`src/rtl/mult_controller.sv`:
```
// Control FSM for the repeated-addition multiplier: operand handshake, datapath
// strobes, one-cycle done pulse and a sticky stuck-loop error flag.
module mult_controller #(
  parameter int unsigned MAX_ITER = 65536,
  parameter int unsigned CNT_W    = 17
) (
  input  logic clk,
  input  logic rst_n,
  input  logic start,
  input  logic abort,
  input  logic op_valid,
  output logic op_ready,
  input  logic eqz,
  output logic lda,
  output logic ldb,
  output logic ldp,
  output logic clrp,
  output logic decb,
  output logic busy,
  output logic done,
  output logic err
);

  typedef enum logic [2:0] {
    S_IDLE,
    S_LOAD_A,
    S_LOAD_B,
    S_ACC,
    S_DONE
  } state_t;

  localparam logic [CNT_W:0] LP_MAX = (CNT_W+1)'(MAX_ITER);

  state_t           r_state;
  state_t           w_next;
  logic [CNT_W-1:0] r_iter;
  logic [CNT_W-1:0] w_iter_next;
  logic [CNT_W:0]   w_iter_inc;
  logic             r_err;
  logic             w_err_next;

  always_ff @(posedge clk) begin
    if (!rst_n) begin
      r_state <= S_IDLE;
      r_iter  <= '0;
      r_err   <= 1'b0;
    end else begin
      r_state <= w_next;
      r_iter  <= w_iter_next;
      r_err   <= w_err_next;
    end
  end

  // One extra bit so the overflow compare cannot itself wrap.
  assign w_iter_inc = {1'b0, r_iter} + 1'b1;

  always_comb begin
    w_next      = r_state;
    w_iter_next = r_iter;
    w_err_next  = r_err;
    op_ready    = 1'b0;
    lda         = 1'b0;
    ldb         = 1'b0;
    ldp         = 1'b0;
    clrp        = 1'b0;
    decb        = 1'b0;
    done        = 1'b0;

    if (r_state != S_IDLE && abort) begin
      w_next = S_IDLE;
    end else begin
      case (r_state)
        S_IDLE: begin
          if (start) begin
            w_next     = S_LOAD_A;
            w_err_next = 1'b0;
          end
        end
        S_LOAD_A: begin
          op_ready = 1'b1;
          if (op_valid) begin
            lda    = 1'b1;
            w_next = S_LOAD_B;
          end
        end
        S_LOAD_B: begin
          op_ready = 1'b1;
          if (op_valid) begin
            ldb         = 1'b1;
            clrp        = 1'b1;
            w_iter_next = '0;
            w_next      = S_ACC;
          end
        end
        S_ACC: begin
          if (eqz) begin
            w_next = S_DONE;
          end else if (w_iter_inc > LP_MAX) begin
            w_err_next = 1'b1;
            w_next     = S_DONE;
          end else begin
            ldp         = 1'b1;
            decb        = 1'b1;
            w_iter_next = w_iter_inc[CNT_W-1:0];
          end
        end
        S_DONE: begin
          done   = 1'b1;
          w_next = S_IDLE;
        end
        default: w_next = S_IDLE;
      endcase
    end
  end

  assign busy = (r_state == S_LOAD_A) || (r_state == S_LOAD_B) || (r_state == S_ACC);
  assign err  = r_err;

endmodule

```
`config.mk`:
```
export PLATFORM = asap7
export DESIGN_NAME = mult_controller
export DESIGN_NICKNAME = d
export VERILOG_FILES = /design/src/rtl/mult_controller.sv
export SDC_FILE = /design/constraint.sdc
export NUM_CORES = 1
export LEC_CHECK = 0
export ABC_AREA = 1
export BUFFER_PORTS_ARGS = -buffer_cell BUFx2_ASAP7_75t_R
export CORE_MARGIN = 1.2
export CORE_UTILIZATION = 54
export CORNER = WC
export CTS_CLUSTER_SIZE = 14
export DETAILED_ROUTE_END_ITERATION = 10
export PLACE_DENSITY = 0.78
export SETUP_SLACK_MARGIN = 20.0
export SLEW_MARGIN = 5
export SYNTH_ARGS = -nofsm -noshare
export SYNTH_HDL_FRONTEND = slang
export SYNTH_SLANG_ARGS = --single-unit
```
`constraint.sdc`:
```
# times in ps, capacitances in fF
create_clock -name clk -period 440 [get_ports clk]
set_clock_uncertainty 5 [all_clocks]
set_input_delay 88 -clock clk [delete_from_list [all_inputs] [get_ports clk]]
set_output_delay 88 -clock clk [all_outputs]
set_load 0.5 [all_outputs]
```
==> flow_metrics.env, run 1 <==
export IMPL_outcome="finished, violations left"
export IMPL_violations="negative setup slack"
export IMPL_cts_buffers=3
export IMPL_finalCritPeriodShare_pct=109.2
export IMPL_multiInputGateArea_um2=17.26
export IMPL_cts_tree="built"
export IMPL_cp_start_kind="register"
export IMPL_yosys_register_bits=21
export IMPL_ys_types=25
export IMPL_crit_arrival_ps=388
export IMPL_critical_path_endpoint_type="output port"
export IMPL_placed_area_um2=27.45
export IMPL_seq_area_um2=6.138
export IMPL_wire_per_inst_um=1.436
export IMPL_ys_seq_area_share_pct=24.72
export IMPL_m3RoutedLength_um=226
export IMPL_maxCapViolCount=0
export IMPL_cts_root_buf="BUFx2"
export IMPL_worst_endpoint_required_ps=347
export IMPL_gp_congestion=0.5368
export IMPL_dp_hpwl_um=312.9
export IMPL_io_buffers=14
export IMPL_antenna_cells=0
export IMPL_grt_pass1_vias=1672
export IMPL_rsz0062_at_grt="yes"
export IMPL_fillers=251
export IMPL_die_area_um2=84.13
export IMPL_first_pass_iters=4
export IMPL_grt_ovfl_total=0
export IMPL_holdCritStartpoint="rst_n"
export IMPL_grt_pass1_wl_um=715
export IMPL_hold_viol_final=0
export IMPL_fin_area_um2=30.46
export IMPL_reg2reg_from="r_state[1]$_SDFFE_PP0P_"
export IMPL_worstHoldPathCells=3
export IMPL_worst_slew_pin_slew_ps=140.2
export IMPL_power_w=0.0001677
export IMPL_min_to="r_iter[6]$_SDFFE_PN0P_"
export IMPL_cp_max_fo=4
export IMPL_die_h_um=9.172
export IMPL_power_leakage_nw=397.4
export IMPL_setup_violations=5
export IMPL_mostFrequentLayoutCell="NAND2x1"
export IMPL_netlist_area_leader_share_pct=24.72
export IMPL_clockBufferDepth=2
export IMPL_ys_flop_type="DFFHQNx1"
export IMPL_vias_per_cell=5.899
export IMPL_finalCriticalPeriod_ps=480.6
export IMPL_synthCells=220
export IMPL_crit_type="register to output port"
export IMPL_yosys_area_top_type="DFFHQNx1"
export IMPL_clk_pin_slew_worst_paths_ps=61
export IMPL_syn_area_per_cell_um2=0.1126
export IMPL_h_tree_depth=1
export IMPL_core_area_um2=43.39
export IMPL_synth_warnings=1
export IMPL_synth_cell_area_um2=24.77
export IMPL_wl_m4_um=23
export IMPL_die_w_um=9.172
export IMPL_peakVddDrop_v=0.001422
export IMPL_drive_gt1_share_pct=32.05
export IMPL_start_util_pct=57.09
export IMPL_report_final_slew_viol_count=0
export IMPL_syn2layout_area_growth_pct=22.96
export IMPL_drc=0
export IMPL_gr_usage_all_layers_pct=6.308
export IMPL_io_pins=15
export IMPL_p_per_area_nw_per_um2=5506
export IMPL_synthArstFlopShare_pct=0
export IMPL_postCtsHoldBufs=0
export IMPL_wl_m2_um=180
export IMPL_clock_latency_ps=72
export IMPL_synth_fp_nets=226
export IMPL_fmax_mhz=2081
export IMPL_fin_nets=266
export IMPL_layout_common_cells="41 x NAND2x1, 31 x AOI21x1, 31 x NOR2x1"
export IMPL_reg2regPathDepth=9
export IMPL_first_iter_violations=22
export IMPL_ff2ff_setup_slack_ps=30
export IMPL_grt_max_degree=13
export IMPL_std_cell_rows=24
export IMPL_synth_area_leaders="DFFHQNx1 25%, NAND2x1 16%, AOI21x1 15%"
export IMPL_wl_um=441
export IMPL_hp_class="input port to register"
export IMPL_cts_sinks=21
export IMPL_reg2reg_to="r_iter[15]$_SDFFE_PN0P_"
export IMPL_num_vias=1811
export IMPL_postRouteAntennaNets=0
export IMPL_timing_final_ws_setup_ps=-40.60
export IMPL_slew_headroom_pct=56.18
==> registers in the layout, summed over array words and instances (netlist names) <==
signal   count
r_iter      17
r_state      3
err          1
==> report_power, final <==
| group | switching, W | total [W] | internal, W |
|---|---|---|---|
| Clock | 0.0000147 | 0.0000277 | 0.0000130 |
| Combinational | 0.0000459 | 0.0000874 | 0.0000412 |
| Sequential | 0.00000427 | 0.0000526 | 0.0000483 |
==> area by class of cell <==
| cell class | count | share of cell area [%] |
|---|---|---|
| timing repair buffer | 41 | 12.06 |
| clock buffer | 4 | 1.388 |
| inverter | 33 | 5.122 |
| tap | 48 | 4.596 |
| multi-input combinational | 160 | 56.68 |
| sequential | 21 | 20.15 |
==> synth_stat cells, drive strengths merged, types with 2 or more instances <==
| cell type | instances |
|---|---|
| AND2 | 11 |
| AND4 | 2 |
| OA21 | 3 |
| DFFHQN | 21 |
| NOR3 | 2 |
| AO21 | 4 |
| NAND2 | 49 |
| INV | 33 |
| AOI21 | 31 |
| OAI21 | 12 |
| BUF | 6 |
| NAND3 | 5 |
| XOR2 | 2 |
| NOR2 | 35 |
==> cell families (layout without fill, tap and decap cells) <==
logic type,count (synthesis),after routing,share of synthesized area (%)
AND/OR/NAND/NOR,107,107,42.26
AO/OA/AOI/OAI,51,51,23.48
buffers and inverters,39,78,8.240
flip-flops,21,21,24.72
XOR/XNOR,2,2,1.295
==> critical path: stages, from the launching register on <==
cell,delay [ps]
DFFHQNx2,132
INVx2,32
NAND2x2,21
AOI21x1,36
NAND2x2,22
NOR2x2,18
AND2x4,29
BUFx3,23
==> worst max-delay path by stage <==
stage | cells after the start | slack (ps) | from | to
after floorplan | 4 | -12 | r_state[1]$_SDFFE_PP0P_ | ldp
after detailed placement | 7 | 19 | r_state[1]$_SDFFE_PP0P_ | clrp
after global routing | 7 | -52 | r_state[1]$_SDFFE_PP0P_ | ldb
after global placement | 7 | 24 | r_state[1]$_SDFFE_PP0P_ | clrp
final | 7 | -41 | r_state[1]$_SDFFE_PP0P_ | clrp
after CTS | 6 | -37 | r_state[1]$_SDFFE_PP0P_ | clrp
==> timing repair <==
item                       CTS  global route
setup endpoints to repair   17            19
setup buffers               14             3
resized for setup           14            25
pin swaps                    8             9
gates cloned                 0             1
==> metrics by stage <==
stage	util, %	setup WS (ps)	TNS (ps)	hold slack [ps]	cells
final	70.19	-40.60	-157.4	45.31	307
after global routing	70.19	-51.75	-227.8	42.93	307
after CTS	67.88	-37.02	-157.2	43.13	304
after detailed placement	63.27	19.30	0	87.90	286
after global placement	63.27	23.62	0	87.25	286
after floorplan	-	-11.64	-20.28	86.65	220
==> per-layer routing <==
| metal | GRT usage [%] | share of wire [%] | vias to the layer above |
|---|---|---|---|
| M7 | 0 | 0 | - |
| M6 | 0 | 0 | 0 |
| M5 | 1.583 | 2.5 | 0 |
| M4 | 1.142 | 5.2 | 14 |
| M3 | 13.02 | 51 | 67 |
| M2 | 14.36 | 41 | 967 |
| M1 | - | - | 763 |
Note: power is estimated with default switching activity, not from simulation.
==> inputs of run 2 (changes only) <==
- CORE_UTILIZATION: 54 -> 56
- CTS_BUF_LIST: not set -> BUFx2_ASAP7_75t_R
- PLACE_DENSITY: 0.78 -> 0.8
- RECOVER_POWER: not set -> 100
==> flow_metrics.env, run 2 (synthesis gave the netlist of run 1 again) <==
export IMPL_io_buffers=14
export IMPL_postLayoutCoreUtil_pct=69.60
export IMPL_report_final_slew_viol_count=0
export IMPL_power_leakage_nw=383.4
export IMPL_vias_per_cell=5.814
export IMPL_worst_endpoint_required_ps=347
export IMPL_cts_tree="built"
export IMPL_die_area_um2=81.90
export IMPL_io_pins=15
export IMPL_maxCapViolCount=0
export IMPL_worst_slew_pin_slew_ps=137.2
export IMPL_fin_nets=265
export IMPL_hp_class="input port to register"
export IMPL_h_tree_depth=1
export IMPL_num_vias=1779
export IMPL_cts_sinks=21
export IMPL_syn2layout_area_growth_pct=19.95
export IMPL_reg2reg_from="r_state[0]$_SDFFE_PP0P_"
export IMPL_pre_cts_ws_ps=14.54
export IMPL_core_area_um2=42.69
export IMPL_layout_common_cells="43 x NAND2x1, 31 x AOI21x1, 31 x NOR2x1"
export IMPL_fillers=215
export IMPL_finalCriticalPeriod_ps=484.6
export IMPL_rsz0062_at_grt="yes"
export IMPL_setup_violations=6
export IMPL_setup_tns_ps=-195.3
export IMPL_finalCritPeriodShare_pct=110.1
export IMPL_drive_gt1_share_pct=30.62
export IMPL_grt_ovfl_total=0
export IMPL_antenna_cells=0
export IMPL_gr_usage_all_layers_pct=7.031
export IMPL_std_cell_rows=24
export IMPL_drc=0
export IMPL_grt_pass1_wl_um=730
export IMPL_dp_hpwl_um=328
export IMPL_holdCritStartpoint="rst_n"
export IMPL_final_cells=306
export IMPL_clk_pin_slew_worst_paths_ps=63
export IMPL_cts_buffers=3
export IMPL_first_pass_iters=4
export IMPL_fmax_mhz=2063
export IMPL_postCtsHoldBufs=0
export IMPL_placedCellCount=286
export IMPL_violations="negative setup slack"
export IMPL_start_util_pct=58.03
export IMPL_largest_register_ffs=17
export IMPL_first_iter_violations=17
export IMPL_slew_headroom_pct=57.13
export IMPL_hold_viol_final=0
export IMPL_cp_max_fo=6
export IMPL_top_register="r_iter"
export IMPL_cp_start_kind="register"
export IMPL_crit_type="register to output port"
export IMPL_placed_area_um2=27.40
export IMPL_critical_path_endpoint_type="output port"
export IMPL_wire_per_inst_um=1.435
export IMPL_wl_um=439
export IMPL_peakVddDrop_v=0.001548
export IMPL_die_h_um=9.050
export IMPL_mostFrequentLayoutCell="NAND2x1"
export IMPL_crit_arrival_ps=392
export IMPL_gp_congestion=0.5237
export IMPL_grt_pass1_vias=1715
export IMPL_clock_latency_ps=74
export IMPL_p_per_area_nw_per_um2=5134
export IMPL_fin_area_um2=29.71
export IMPL_die_w_um=9.050
export IMPL_cts_root_buf="BUFx2"
export IMPL_grt_max_degree=13
export IMPL_timing_final_ws_setup_ps=-44.65
export IMPL_startpoint="r_state[0]$_SDFFE_PP0P_"
export IMPL_clockBufferDepth=2
export IMPL_outcome="finished, violations left"
export IMPL_postRouteAntennaNets=0
## run 2: cell types whose count changed in the layout (fill, tap and decap cells not counted), moves of 2 or more
| cell | change |
|---|---|
| NAND2x1 | +2 |
| BUFx2 | +7 |
| NAND2x2 | -2 |
| BUFx3 | -6 |
## run 2: layout make-up
class | instances | area [µm²] | area share (%)
Inverter | 33 | 1.516 | 5.103
Timing Repair Buffer | 40 | 3.397 | 11.43
Clock buffer | 3 | 0.2187 | 0.7360
Sequential cell | 21 | 6.153 | 20.71
Tap cell | 48 | 1.400 | 4.711
Clock inverter | 1 | 0.05832 | 0.1963
Multi-Input combinational cell | 160 | 16.97 | 57.11
## run 2: worst max-delay path: stages, from the launching register on
cell	delay, ps
DFFHQNx2	137
NOR3x2	50
NAND2x2	26
NAND2x2	28
NOR2x2	20
AND2x4	30
BUFx3	25
## run 2: metrics by stage
step	hold slack (ps)	total power, W
2_1_floorplan	86.65	0.0001080
3_3_place_gp	89.26	0.0001162
3_5_place_dp	91.18	0.0001168
4_1_cts	43.85	0.0001484
5_1_grt	44.28	0.0001575
6_report	43.61	0.0001526
## run 2: what timing repair did
action,CTS,global route
gates resized for setup,21,3
setup buffers,10,5
cloned,1,0
endpoints found under the setup margin,20,20
pin swaps,9,5
## run 2: power by group
part,switching (W),total (W),internal (W),leakage [nW]
sequential,0.00000565,0.0000543,0.0000486,54.0
combinational,0.0000416,0.0000772,0.0000352,326
clock,0.0000151,0.0000211,0.00000603,3.54
total,0.0000623,0.000153,0.0000899,383
## run 2: final timing paths
| kind | to | depth (start not counted) | slack [ps] |
|---|---|---|---|
| min reg2reg | err$_SDFFE_PN0P_ | 3 | 90 |
| min | r_iter[8]$_SDFFE_PN0P_ | 3 | 44 |
| max | ldb | 6 | -45 |
| max reg2reg | r_iter[14]$_SDFFE_PN0P_ | 10 | -3 |
## run 2: layer usage
layer / routed length [µm] / track usage, % / up-vias
M1: - / - / 761
M2: 160 / 15.14 / 923
M3: 228 / 15.10 / 80
M4: 40 / 1.696 / 15
M5: 10 / 1.929 / 0
M6: 0 / 0 / 0
M7: 0 / 0 / -
